<file path="config.mk">
export PLATFORM = asap7
export DESIGN_NAME = dht11_data_proc
export DESIGN_NICKNAME = d
export VERILOG_FILES = /design/src/rtl/dht11_data_proc.sv
export SDC_FILE = /design/constraint.sdc
export NUM_CORES = 1
export LEC_CHECK = 0
export BUFFER_PORTS_ARGS = -buffer_cell BUFx3_ASAP7_75t_R
export CAP_MARGIN = 30
export CORE_MARGIN = 0.5
export CORE_UTILIZATION = 43
export CORNER = WC
export DETAILED_ROUTE_END_ITERATION = 6
export MAX_ROUTING_LAYER = M5
export PLACE_DENSITY_LB_ADDON = 0.2
export SYNTH_ARGS = -nofsm -noshare
export SYNTH_HDL_FRONTEND = slang
export SYNTH_SLANG_ARGS = --single-unit
</file>
<file path="constraint.sdc">
# times in ps, capacitances in fF
create_clock -name clk -period 667 [get_ports clk]
set_clock_uncertainty 15 [all_clocks]
set_input_delay 100.05 -clock clk [delete_from_list [all_inputs] [get_ports clk]]
set_output_delay 100.05 -clock clk [all_outputs]
set_load 5 [all_outputs]
</file>
<file path="src/rtl/dht11_data_proc.sv">
// DHT11 post-processing: latches good humidity/temperature bytes, converts them to
// 3-digit BCD with a sequential double-dabble, and tracks consecutive failed reads.
module dht11_data_proc #(
  parameter int unsigned FAIL_LIMIT = 3
) (
  input  logic        clk,
  input  logic        rst,
  input  logic        dht11_done,
  input  logic        dht11_valid,
  input  logic [15:0] humidity,
  input  logic [15:0] temperature,
  output logic [7:0]  hum_int,
  output logic [7:0]  temp_int,
  output logic [11:0] hum_bcd,
  output logic [11:0] temp_bcd,
  output logic        upd,
  output logic        data_ok,
  output logic        sensor_err,
  output logic [3:0]  fail_cnt,
  output logic [1:0]  dbg_state
);

  typedef enum logic [1:0] {
    IDLE = 2'd0,
    CONV = 2'd1,
    LOAD = 2'd2
  } state_t;

  state_t      state_q, state_d;
  logic        done_q;
  logic [2:0]  iter_q, iter_d;
  logic [19:0] hum_sr_q, hum_sr_d, temp_sr_q, temp_sr_d;
  logic [7:0]  hum_byte_q, hum_byte_d, temp_byte_q, temp_byte_d;
  logic [7:0]  hum_int_q, hum_int_d, temp_int_q, temp_int_d;
  logic [11:0] hum_bcd_q, hum_bcd_d, temp_bcd_q, temp_bcd_d;
  logic        upd_q, upd_d, data_ok_q, data_ok_d, sensor_err_q, sensor_err_d;
  logic [3:0]  fail_cnt_q, fail_cnt_d;
  logic        rise;

  // Fraction bytes are carried on the bus but never displayed.
  logic unused_frac;
  assign unused_frac = ^{humidity[7:0], temperature[7:0]};

  // One double-dabble iteration on {bcd[11:0], bin[7:0]}: add-3 correction then shift.
  function automatic logic [19:0] dabble_step(input logic [19:0] sr);
    logic [19:0] t;
    t = sr;
    for (int i = 0; i < 3; i++) begin
      if (t[8+4*i +: 4] >= 4'd5) t[8+4*i +: 4] = t[8+4*i +: 4] + 4'd3;
    end
    return {t[18:0], 1'b0};
  endfunction

  assign rise = dht11_done & ~done_q;

  always_comb begin
    state_d      = state_q;
    iter_d       = iter_q;
    hum_sr_d     = hum_sr_q;
    temp_sr_d    = temp_sr_q;
    hum_byte_d   = hum_byte_q;
    temp_byte_d  = temp_byte_q;
    hum_int_d    = hum_int_q;
    temp_int_d   = temp_int_q;
    hum_bcd_d    = hum_bcd_q;
    temp_bcd_d   = temp_bcd_q;
    upd_d        = 1'b0;
    data_ok_d    = data_ok_q;
    fail_cnt_d   = fail_cnt_q;
    sensor_err_d = (fail_cnt_q >= 4'(FAIL_LIMIT));
    case (state_q)
      IDLE: begin
        if (rise && dht11_valid) begin
          hum_sr_d    = {12'h000, humidity[15:8]};
          temp_sr_d   = {12'h000, temperature[15:8]};
          hum_byte_d  = humidity[15:8];
          temp_byte_d = temperature[15:8];
          iter_d      = 3'd0;
          state_d     = CONV;
        end else if (rise) begin
          if (fail_cnt_q != 4'd15) fail_cnt_d = fail_cnt_q + 4'd1;
        end
      end
      CONV: begin
        hum_sr_d  = dabble_step(hum_sr_q);
        temp_sr_d = dabble_step(temp_sr_q);
        iter_d    = iter_q + 3'd1;
        if (iter_q == 3'd7) state_d = LOAD;
      end
      LOAD: begin
        hum_bcd_d  = hum_sr_q[19:8];
        temp_bcd_d = temp_sr_q[19:8];
        hum_int_d  = hum_byte_q;
        temp_int_d = temp_byte_q;
        fail_cnt_d = 4'd0;
        data_ok_d  = 1'b1;
        upd_d      = 1'b1;
        state_d    = IDLE;
      end
      default: state_d = IDLE;
    endcase
  end

  always_ff @(posedge clk or posedge rst) begin
    if (rst) begin
      state_q      <= IDLE;
      done_q       <= 1'b0;
      iter_q       <= 3'd0;
      hum_sr_q     <= 20'd0;
      temp_sr_q    <= 20'd0;
      hum_byte_q   <= 8'd0;
      temp_byte_q  <= 8'd0;
      hum_int_q    <= 8'd0;
      temp_int_q   <= 8'd0;
      hum_bcd_q    <= 12'h000;
      temp_bcd_q   <= 12'h000;
      upd_q        <= 1'b0;
      data_ok_q    <= 1'b0;
      sensor_err_q <= 1'b0;
      fail_cnt_q   <= 4'd0;
    end else begin
      state_q      <= state_d;
      done_q       <= dht11_done;
      iter_q       <= iter_d;
      hum_sr_q     <= hum_sr_d;
      temp_sr_q    <= temp_sr_d;
      hum_byte_q   <= hum_byte_d;
      temp_byte_q  <= temp_byte_d;
      hum_int_q    <= hum_int_d;
      temp_int_q   <= temp_int_d;
      hum_bcd_q    <= hum_bcd_d;
      temp_bcd_q   <= temp_bcd_d;
      upd_q        <= upd_d;
      data_ok_q    <= data_ok_d;
      sensor_err_q <= sensor_err_d;
      fail_cnt_q   <= fail_cnt_d;
    end
  end

  assign hum_int    = hum_int_q;
  assign temp_int   = temp_int_q;
  assign hum_bcd    = hum_bcd_q;
  assign temp_bcd   = temp_bcd_q;
  assign upd        = upd_q;
  assign data_ok    = data_ok_q;
  assign sensor_err = sensor_err_q;
  assign fail_cnt   = fail_cnt_q;
  assign dbg_state  = state_q;

endmodule

</file>
; Word-level counts from Yosys, hierarchy flattened
; Index checks and enable logic that the tools add are counted.
[word_totals]
reg_bits = 109
wordCells = 69
[classes]
n_addsub = 8
magnitude_cmp = 7
n_eq_ne = 9
muxes = 20
n_bitwise = 2
reduce_logical = 8
[ops]
columns = op, n
row1 = case mux 20 bit (2 select lines), 2
row2 = 2-to-1 mux 20 bit, 2
row3 = 2-to-1 mux 4 bit, 7
row4 = ">= comparator 4 x 3 -> 1 bit, second input constant", 6
row5 = "adder 4 x 2 -> 4 bit, second input constant", 4
row6 = "inequality test 2 bit, second input constant", 5
row7 = 2-to-1 mux 3 bit, 3
row8 = case mux 4 bit (2 select lines), 1
row9 = "adder 3 x 2 -> 3 bit, second input constant", 2
row10 = case mux 3 bit (2 select lines), 1
row11 = AND reduction 2 bit, 3
row12 = "adder 4 x 1 -> 4 bit, second input constant", 1
row13 = ">= comparator 4 x 2 -> 1 bit, second input constant", 1
row14 = 2-to-1 mux 2 bit, 2
row15 = "inequality test 4 bit, second input constant", 1
row16 = case mux 2 bit (2 select lines), 1
row17 = AND reduction 4 bit, 1
row18 = nonzero test 2 bit, 2
row19 = "adder 3 x 1 -> 3 bit, second input constant", 1
row20 = "== test 3 bit, second input constant", 1
row21 = "== test 2 x 1 -> 1 bit, second input constant", 1
row22 = "== test 2 bit, second input constant", 1
row23 = logical NOT 2 bit, 1
row24 = bitwise AND 1 bit, 1
row25 = other kinds (3), 3

; Longest topological paths before layout
; Gate-level depths: netlist (run 1).
[logic_depth]
ltp_word = 5
mapped_depth = 7
mapped_depth_nobuf = 4

; Least setup slack after synthesis (run 1)
; Ideal clock, no wire load.
[synth_timing]
path_kind = reg-to-reg
start = register state_q[1], in the netlist dbg_state[1]
end = register hum_sr_q[16]
setup_ps = 33.0
arrival_ps = 317.9
required_time_ps = 619.0
slack_ps = 301.1
path_stages_with_launch = 8
cell_sequence = DFFASRHQNx1 BUFx6f AND4x1 BUFx6f AOI21x1 BUFx3 AO32x1 BUFx3
[synth_between]
elab_chain_len = 3
elab_cells_between_ends = 6
[synth_rtl]
columns = item, line_no
row1 = from (decl), 29  ; state_t state_q, state_d;
row2 = from (signal assigned), 122  ; state_q <= state_d;
row3 = == test 2 x 1 -> 1 bit or logical NOT 2 bit (tied branches), 71  ; case (state_q)
row4 = nonzero test 2 bit (no source line) or inequality test 2 bit (tied branches), -
row5 = AND reduction 2 bit (no source line), -
row6 = to (signal assigned), 125  ; hum_sr_q <= hum_sr_d;
row7 = to (decl), 32  ; logic [19:0] hum_sr_q, hum_sr_d, temp_sr_q, temp_sr_d;
; Several ways; a longest one is shown, not always the timed one.
; A chain may end at the register's enable or synchronous reset.

; Worst setup path in the final report (run 1)
[layout_timing]
start = register state_q[0], in the netlist dbg_state[0]
end = register hum_int_q[6], in the netlist hum_int[6]
[layout_between]
elab_chain_len = 1
[layout_rtl]
columns = item, line_no
row1 = == test 2 bit, 71
row2 = to (signal assigned), 129  ; hum_int_q <= hum_int_d;
row3 = to (decl), 34  ; logic [7:0] hum_int_q, hum_int_d, temp_int_q, temp_int_d;
; Every way passes these cells.

==> reports/metrics.cfg, run 1 <==
[status]
status = finished, final reports clean

[power]
power.net_switching_uw = 298.3
seq_power_share = 0.379
swShare = 0.3994
combPwrFrac = 0.516
ir_worst_vdd_v = 0.001674
p_int_uw = 447.7
power.density_nw_per_um2 = 7844
p_leak_uw = 0.8179
clkPwrFrac = 0.105

[synthesis]
synth_comb_area_leader = compound AO/OA/AOI/OAI gates
synthXorXnorAreaFrac = 0.007690
synth_cell_types = 34
synth_simple_gate_area_share = 0.1421
syn_inst = 565
synth_seq_cells = 109
avgSynthCellArea_um2 = 0.1477
ys.flop_type = DFFASRHQNx1
synth_top_cell_area_share = 0.4953
ys_async_sr_fraction = 1.000
synth-adder-area-share = 0
synth_area_um2 = 83.43
synth_area_leaders = DFFASRHQNx1 (50%), OA21x2 (6.5%), INVx1 (5.7%)
synth_compound_area_frac = 0.2440
synth-warning-count = 1
ys_seq_area_frac = 0.4953
yosys.area.top_type = DFFASRHQNx1

[route]
drc = 0
dr.pass1.iters = 4
finalWirelength_mm = 1.509
drtIter0Drc = 138
viasPerCell = 6.959
wire_per_inst_um = 1.856
num_vias = 5658
ant_nets = 0

[timing]
period_needed_ps = 525.6
rsz0062_at_grt = no
worstMarginPinSlew_ps = 252.0
report.final.slew_viol_count = 0
slew_headroom = 0.2126
final.period_utilization = 0.7880
hold_viol = 0
worst_hold_slack_ps = 12.75
fmax_mhz = 1903
finalSetupViolations = 0
setup_tns_ps = 0

[worst_hold_path]
hold_path.class = in -> reg
hold_path_end = temp_byte_q[6]
holdCritStartpoint = temperature[14]
hold_depth = 2

[place]
port_buffers = 68
gp_congestion = 0.5583
place_hpwl_um = 986.1

[cts]
path_clk_slew_ps = 46
cts_inserted_buffers = 9
cts_htree_levels = 3
root_buffer = BUFx4
cts.sinks = 109
cts_tree = done
clockBufferDepth = 2
cts_post_setup_buffers_inserted = 0
clk-insertion-delay-late_ps = 99

[critical_path]
cp_max_fo = 36
rr_worst_depth = 4
path_class = reg -> reg
r2r-start = dbg_state[0]
required_ps = 724
startpoint_type = register
arrival_ps = 583
reg2reg_setup_slack_ps = 141
rr_endpoint = hum_int[6]
end_kind = register

[grt]
grt_pass1_vias = 5157
grtUsageTotal = 0.1096
grt-ovfl-total = 0
grt_first_pass_wirelength_mm = 2.457
grt_start_max_net_pins = 70

[cells_and_area]
drive_gt1_frac = 0.2813
final_core_util = 0.4982
antenna_cells = 0
area_growth_pct = 14.12
nets = 742

[floorplan]
start_util = 0.4366
dieArea_um2 = 222.8
row_count = 51
fp.dieH_um = 14.93
fp.dieW_um = 14.93
io_pins = 85
coreArea_um2 = 191.1

[job]
max_cap_viol_count = 0

==> area by class of cell <==
cell class,instances,area [um2]
fillers,1023,95.89
flip-flops and latches,109,41.32
multi-input cells,290,32.86
repair buffers,76,6.663
inverters,111,4.972
tie cells,109,4.768
well taps,102,2.974
clock buffers,13,1.414
clock inverters,3,0.2333
==> sequential cells by signal (all words and copies together) (netlist names), 3 cells and up <==
register / flops
fail_cnt: 4
hum_bcd: 12
hum_byte_q: 8
hum_int: 8
hum_sr_q: 20
iter_q: 3
temp_bcd: 12
temp_byte_q: 8
temp_int: 8
temp_sr_q: 20
==> power groups by stage <==
stage | Combinational, uW | Clock, uW | Sequential (uW)
after global placement | 381 | 0 | 287
after floorplan | 341 | 0 | 276
final | 385 | 78.4 | 283
after CTS | 387 | 80.5 | 283
after detailed placement | 385 | 0 | 287
after global routing | 404 | 84.7 | 287
==> logic make-up (layout without fill, tap and decap cells) <==
logic type,Yosys count,after routing
other,1,109
buffers and inverters,165,203
XOR/XNOR,4,4
flip-flops,109,109
AND/OR/NAND/NOR,125,125
AO/OA/AOI/OAI,161,161
==> synth_stat cells, types with 6 or more instances <==
master / n
DFFASRHQNx1: 109
INVx1: 108
OA21x2: 53
OR3x1: 51
BUFx2: 36
AO21x1: 31
OR2x2: 18
BUFx3: 16
AND3x1: 15
AO31x2: 14
AOI211x1: 14
AND5x1: 13
AO221x1: 12
AND4x1: 10
AO32x1: 9
OA211x2: 9
NAND2x1: 8
AOI21x1: 6
==> cell usage in the layout, fill, tap and decap left out, types with 6 or more instances in the layout <==
| master | instances |
|---|---|
| AO31x2 | 14 |
| BUFx3 | 69 |
| OR2x2 | 18 |
| INVx1 | 107 |
| OA211x2 | 9 |
| AOI211x1 | 14 |
| BUFx4 | 9 |
| AO32x1 | 9 |
| DFFASRHQNx1 | 109 |
| BUFx2 | 7 |
| AND5x1 | 13 |
| TIEHIx1 | 109 |
| AO221x1 | 12 |
| NAND2x1 | 8 |
| AO21x1 | 30 |
| AND3x1 | 15 |
| OA21x2 | 53 |
| AND4x1 | 10 |
| OR3x1 | 51 |
| AOI21x1 | 6 |
==> stage by stage <==
step           setup WS [ps]  instance area, um2  total power (uW)  cells
2_1_floorplan          38.49               88.15             616.9    673
5_1_grt                116.3               95.21             775.8    813
4_1_cts                141.8               95.21             750.6    813
3_3_place_gp           153.5               93.49             668.2    796
3_5_place_dp           153.0               93.49             672.6    796
6_report               141.4               95.21             746.8    813
==> layer usage <==
| metal | vias to the layer above | wire length (um) | GRT usage |
|---|---|---|---|
| M1 | 2090 | - | - |
| M2 | 3227 | 633 | 0.2118 |
| M3 | 289 | 737 | 0.1596 |
| M4 | 52 | 98 | 0.01757 |
| M5 | 0 | 39 | 0.02665 |
| M6 | 0 | 0 | - |
| M7 | - | 0 | - |
==> worst max-delay path by stage <==
| stage | startpoint | end | slack (ps) | depth (start not counted) |
|---|---|---|---|---|
| 3_3_place_gp | dbg_state[0] | hum_bcd[11] | 153 | 4 |
| 3_5_place_dp | dbg_state[0] | hum_bcd[9] | 153 | 4 |
| 4_1_cts | dbg_state[1] | dbg_state[1] | 142 | 3 |
| 5_1_grt | dbg_state[0] | hum_int[6] | 116 | 4 |
| 2_1_floorplan | rst | data_ok | 38 | 1 |
| 6_report | dbg_state[0] | hum_int[6] | 141 | 4 |
==> worst max-delay path: stages, from the launching register on <==
cell         delay (ps)
DFFASRHQNx1         110
BUFx2               102
NAND2x2              64
INVx2               102
OA21x2               69
==> what timing repair did <==
item                      in CTS  in global routing
hold endpoints to repair       1                  0
hold buffers                   1                  0
resized for setup              0                  0
(Power assumes the default switching activity.)
==> run 2: changes to the inputs <==
ABC_AREA = 1   (was unset)
clock period = 460 ps   (was 667 ps; I/O delays follow)
==> run 2 against run 1 <==
  * Sequential share of layout area grew 0.58 points
  * Global-route usage is 0.42 points lower
  * Non-clock buffer count is 29 higher
  * Design area fell by 1.3%
  * Setup slack worse by 96 ps
==> reports/metrics.cfg, run 2 <==
[floorplan]
coreArea_um2 = 176.5  ; -7.7%
start_util = 0.4382  ; +0.001595
row_count = 49  ; -3.9%
fp.dieH_um = 14.41  ; -3.5%
io_pins = 85  ; unchanged
fp.dieW_um = 14.41  ; -3.5%
dieArea_um2 = 207.6  ; -6.8%

[cts]
cts_inserted_buffers = 9  ; unchanged
clk-insertion-delay-late_ps = 97  ; -2 ps
root_buffer = BUFx4
cts_htree_levels = 3  ; unchanged
cts.sinks = 109  ; unchanged
clockBufferDepth = 2  ; unchanged
cts_tree = done
path_clk_slew_ps = 43  ; -3 ps
ctsResizeCount = 0  ; unchanged

[place]
dpl-instance-area_um2 = 90.48  ; -3.2%
gp_congestion = 0.5859  ; +4.9%
place_hpwl_um = 897.2  ; -9.0%
port_buffers = 68  ; unchanged
dp_slack_ps = 55.10  ; -97.94 ps

[timing]
final.period_utilization = 0.9022  ; +0.1142
worstMarginPinSlew_ps = 185.8  ; -66.23 ps
fmax_mhz = 2409  ; +27%
finalSetupViolations = 0  ; unchanged
setup_tns_ps = 0  ; unchanged
hold_viol = 0  ; unchanged
period_needed_ps = 415.0  ; -110.6 ps
worst_hold_slack_ps = 8.291  ; -4.461 ps
rsz0062_at_grt = no
report.final.slew_viol_count = 0  ; unchanged
slew_headroom = 0.4195  ; +0.2070
finalWorstSetupSlack_ps = 44.97  ; -96.41 ps

[route]
ant_nets = 0  ; unchanged
dr.pass1.iters = 3  ; -1
drtIter0Drc = 128  ; -7.2%
drc = 0  ; unchanged
wire_per_inst_um = 1.577  ; -15%
finalWirelength_mm = 1.303  ; -14%
num_vias = 4997  ; -12%
viasPerCell = 6.050  ; -13%

[critical_path]
crit_path_start = dbg_state[1]
path_class = reg -> reg
end_kind = register
required_ps = 507  ; -217 ps
cp_max_fo = 17  ; -53%
r2r-start = dbg_state[1]
arrival_ps = 462  ; -121 ps
startpoint_type = register

[synthesis]
ys_async_sr_fraction = 1.000  ; unchanged
avgSynthCellArea_um2 = 0.1478  ; +0.12%
yosys.area.top_type = DFFASRHQNx1
ys_seq_area_frac = 0.5344  ; +0.03913
synth_area_um2 = 77.32  ; -7.3%
syn_inst = 523  ; -7.4%
synth_seq_cells = 109  ; unchanged
synth-warning-count = 1  ; unchanged
synth_top_cell_area_share = 0.5344  ; +0.03913
synth_cell_types = 24  ; -29%
synthTopCellsByCount = DFFASRHQNx1 (109), NOR2x1 (83), INVx1 (77)
ys.flop_type = DFFASRHQNx1
synth_most_common_cell = DFFASRHQNx1
synth_area_leaders = DFFASRHQNx1 (53%), NOR2x1 (9.4%), AO21x1 (7.5%)

[cells_and_area]
top_regs = hum_sr_q x20, temp_sr_q x20
seq_area_um2 = 41.32  ; unchanged
multi_input_area_um2 = 30.47  ; -7.3%
nets = 760  ; +2.4%
layout_common_cells = DFFASRHQNx1 (109), TIEHIx1 (109), NOR2x1 (83)
fillerInstances = 933  ; -8.8%
drive_gt1_frac = 0.2349  ; -0.04640
final_area_um2 = 93.95  ; -1.3%
antenna_cells = 0  ; unchanged
area_growth_pct = 21.52

[grt]
grt_pass1_vias = 4861  ; -5.7%
grt_start_max_net_pins = 48  ; -31%
grtUsageTotal = 0.1054  ; -0.004154
grt_first_pass_wirelength_mm = 2.223  ; -9.5%
grt-ovfl-total = 0  ; unchanged

[power]
power.density_nw_per_um2 = 11730  ; +50%
p_leak_uw = 0.8365  ; +2.3%
ir_worst_vdd_v = 0.003469  ; +110%

[status]
status = finished, final reports clean

[worst_hold_path]
holdCritStartpoint = humidity[10]
hold_path.class = in -> reg

[job]
max_cap_viol_count = 0  ; unchanged

## run 2: cell types whose count changed in the layout (fill, tap and decap cells not counted), sizes merged, moves of 18 or more
| cell | change |
|---|---|
| AO21 | +35 |
| AOI21 | +22 |
| BUF | +31 |
| INV | -33 |
| NAND2 | +36 |
| NOR2 | +80 |
| OA21 | -35 |
| OR2 | -18 |
| OR3 | -50 |
## run 2: metrics by stage
| step | utilization | total power, uW | instances |
|---|---|---|---|
| global placement | 0.5128 | 978.9 | 788 |
| finish | 0.5324 | 1103 | 826 |
| detailed placement | 0.5128 | 986.8 | 788 |
| global route | 0.5324 | 1148 | 826 |
| floorplan | - | 881.6 | 631 |
| CTS | 0.5312 | 1110 | 823 |
## run 2: report_power, final
group / total [uW] / leakage, uW / internal (uW) / switching, uW
clock: 122 / 0.0309 / 55.2 / 66.5
combinational: 559 / 0.546 / 246 / 313
sequential: 422 / 0.259 / 350 / 71.0
total: 1100 / 0.836 / 652 / 450
## run 2: area by class of cell
cell class	instances	share of cell area
inverter	81	0.03926
tie	109	0.05074
multi-input combinational	309	0.3243
tap	98	0.03042
timing repair buffer	105	0.09637
clock buffer	15	0.01909
sequential	109	0.4398
## run 2: what timing repair did
item | 4_1_cts | 5_1_grt
hold buffers | 20 | 3
setup buffers | 0 | 0
hold endpoints to repair | 56 | 3
setup endpoints to repair | 0 | 0
## run 2: worst max-delay path, cell delays in order, from the launching register on
cell and delay (ps):
DFFASRHQNx1 128, NAND2x1 48, OA21x2 79, INVx3 68, OAI22x1 33
## run 2: cells by family after synthesis
| family | Yosys count | share of synthesized area |
|---|---|---|
| compound gates | 150 | 0.2021 |
| simple gates | 149 | 0.1712 |
| flops | 109 | 0.5344 |
| buf+inv | 104 | 0.07090 |
| xor+xnor | 10 | 0.02074 |
| other cells | 1 | 0.0005657 |
## run 2: routing by layer
metal | wire length (um) | share of wire | vias up | GRT usage
M6 | 0 | 0 | 0 | -
M4 | 69 | 0.053 | 55 | 0.01746
M5 | 45 | 0.035 | 0 | 0.03137
M2 | 541 | 0.42 | 2826 | 0.1926
M3 | 647 | 0.50 | 187 | 0.1583
M7 | 0 | 0 | - | -
M1 | - | - | 1929 | -
## run 2: worst paths after layout
check,endpoint,slack [ps],depth (start not counted)
min in group asynchronous,fail_cnt[3],20,4
min,hum_byte_q[2],8,3
max reg2reg,temp_sr_q[8],45,4
max,temp_sr_q[8],45,4
max in group asynchronous,temp_sr_q[14],275,5
min reg2reg,iter_q[2],68,1
==> run 3: changes to the inputs <==
CELL_PAD_IN_SITES_DETAIL_PLACEMENT = 0   (was unset)
CELL_PAD_IN_SITES_GLOBAL_PLACEMENT = 1   (was unset)
CORE_UTILIZATION = 42   (was 43)
==> run 3 against run 2 <==
  * Setup slack improved by 4.5 ps
  * Combinational power barely moved
  * Via count is 0.20% lower
  * Sequential cell count is the same
  * First-iteration DRC count grew 11%
  * Routed wire length shrank 2.0%
  * Cell count up 1.1%
  * Critical endpoint is now hum_sr_q[1]
  * Largest power group unchanged
  * Highest routed layer unchanged
==> reports/metrics.cfg, run 3 (same netlist as run 2, synthesis figures left out) <==
[timing]
slew_headroom = 0.4028  ; -0.01674
final.period_utilization = 0.8923  ; -0.009888
worstMarginPinSlew_ps = 191.1  ; +5.355 ps
rsz0062_at_grt = no
report.final.slew_viol_count = 0  ; unchanged
finalSetupViolations = 0  ; unchanged
finalWorstSetupSlack_ps = 49.52  ; +4.549 ps
period_needed_ps = 410.5  ; -4.549 ps
fmax_mhz = 2436  ; +1.1%
setup_tns_ps = 0  ; unchanged
hold_viol = 0  ; unchanged
worst_hold_slack_ps = 7.373  ; -0.9179 ps

[floorplan]
dieArea_um2 = 212.2  ; +2.2%
io_pins = 85  ; unchanged
row_count = 50  ; +2.0%
fp.dieW_um = 14.57  ; +1.1%
fp.dieH_um = 14.57  ; +1.1%
start_util = 0.4242  ; -0.01392
coreArea_um2 = 182.3  ; +3.3%

[place]
dpl-instance-area_um2 = 90.98  ; +0.55%
dp_slack_ps = 51.38  ; -3.725 ps
gp_congestion = 0.5781  ; -1.3%
port_buffers = 68  ; unchanged
place_hpwl_um = 891.1  ; -0.68%

[route]
drtIter0Drc = 142  ; +11%
viasPerCell = 5.972  ; -1.3%
num_vias = 4987  ; -0.20%
dr.pass1.iters = 3  ; unchanged
drc = 0  ; unchanged
ant_nets = 0  ; unchanged
finalWirelength_mm = 1.277  ; -2.0%
wire_per_inst_um = 1.529  ; -3.1%

[cells_and_area]
layout_common_cells = DFFASRHQNx1 (109), TIEHIx1 (109), NOR2x1 (83)
multi_input_area_um2 = 30.47  ; unchanged
drive_gt1_frac = 0.2422  ; +0.007287
final_area_um2 = 94.60  ; +0.68%
area_growth_pct = 22.35
nets = 766  ; +0.79%
antenna_cells = 0  ; unchanged
seq_area_um2 = 41.32  ; unchanged
top_regs = hum_sr_q x20, temp_sr_q x20
fillerInstances = 959  ; +2.8%

[cts]
cts_tree = done
root_buffer = BUFx4
cts.sinks = 109  ; unchanged
cts_htree_levels = 3  ; unchanged
cts_post_setup_buffers_inserted = 0  ; unchanged
clk-insertion-delay-late_ps = 97  ; about the same
cts_inserted_buffers = 9  ; unchanged
clockBufferDepth = 2  ; unchanged
path_clk_slew_ps = 45  ; +2 ps

[grt]
grtUsageTotal = 0.1008  ; -0.004662
grt_start_max_net_pins = 59  ; +23%
grt-ovfl-total = 0  ; unchanged
grt_pass1_vias = 4760  ; -2.1%
grt_first_pass_wirelength_mm = 2.151  ; -3.2%

[status]
status = finished, final reports clean

[power]
p_total_uw = 1095  ; -0.69%
ir_worst_vdd_v = 0.003942  ; +14%
p_leak_uw = 0.8578  ; +2.5%
power.density_nw_per_um2 = 11570  ; -1.4%

[critical_path]
end_kind = register
required_ps = 512  ; +5 ps
path_class = reg -> reg
arrival_ps = 462  ; about the same
startpoint_type = register
cp_max_fo = 28  ; +11

[worst_hold_path]
hold_path.class = in -> async

[job]
max_cap_viol_count = 0  ; unchanged

## run 3: changes by cell type in the layout (fill, tap and decap cells not counted)
| cell | change |
|---|---|
| BUFx6f | +4 |
| BUFx2 | +2 |
| INVx3 | +2 |
| BUFx10 | -1 |
| BUFx8 | -1 |
| INVx4 | +1 |
## run 3: path summary, 6_finish.rpt
kind | from | end | slack [ps] | depth (start not counted)
worst min register to register | hum_sr_q[7] | hum_sr_q[8] | 65 | 1
max in group asynchronous | rst | temp_sr_q[11] | 276 | 4
min in group clk | temperature[11] | temp_byte_q[3] | 8 | 3
worst min-delay path | rst | temp_int[1] | 7 | 3
worst max-delay path | dbg_state[0] | hum_sr_q[1] | 50 | 6
worst max register to register | dbg_state[0] | hum_sr_q[1] | 50 | 6
## run 3: metrics by stage
step | utilization | cells
2_1_floorplan | - | 631
6_report | 0.5190 | 835
4_1_cts | 0.5158 | 827
5_1_grt | 0.5190 | 835
3_3_place_gp | 0.4992 | 792
3_5_place_dp | 0.4992 | 792
## run 3: power by group
group	switching, uW	leakage [uW]	internal, uW
combinational	312	0.571	247
sequential	70.6	0.259	350
clock	69.1	0.0269	44.8
## run 3: area by class of cell
cell class	instances	area share
well taps	100	0.03083
tie cells	109	0.05040
repair buffers	111	0.1034
clock inverters	3	0.002466
clock buffers	13	0.01495
multi-input cells	309	0.3221
inverters	81	0.03900
flip-flops and latches	109	0.4368
## run 3: layer usage
| metal | vias to the layer above | GRT usage | routed length [um] |
|---|---|---|---|
| M7 | - | - | 0 |
| M6 | 0 | - | 0 |
| M5 | 0 | 0.02463 | 39 |
| M4 | 47 | 0.01975 | 66 |
| M3 | 165 | 0.1493 | 623 |
| M2 | 2833 | 0.1882 | 547 |
| M1 | 1942 | - | - |
## run 3: what timing repair did
action                                 4_1_cts  5_1_grt
resized for setup                            0        0
endpoints found under the hold margin       88        8
hold buffers                                19        8
## run 3: worst max-delay path, cell delays in order (launching register included)
cell and delay (ps):
DFFASRHQNx1 112, INVx3 35, NAND2x2 22, INVx2 90, NOR2x1 40, AO21x1 41
AOI21x1 20
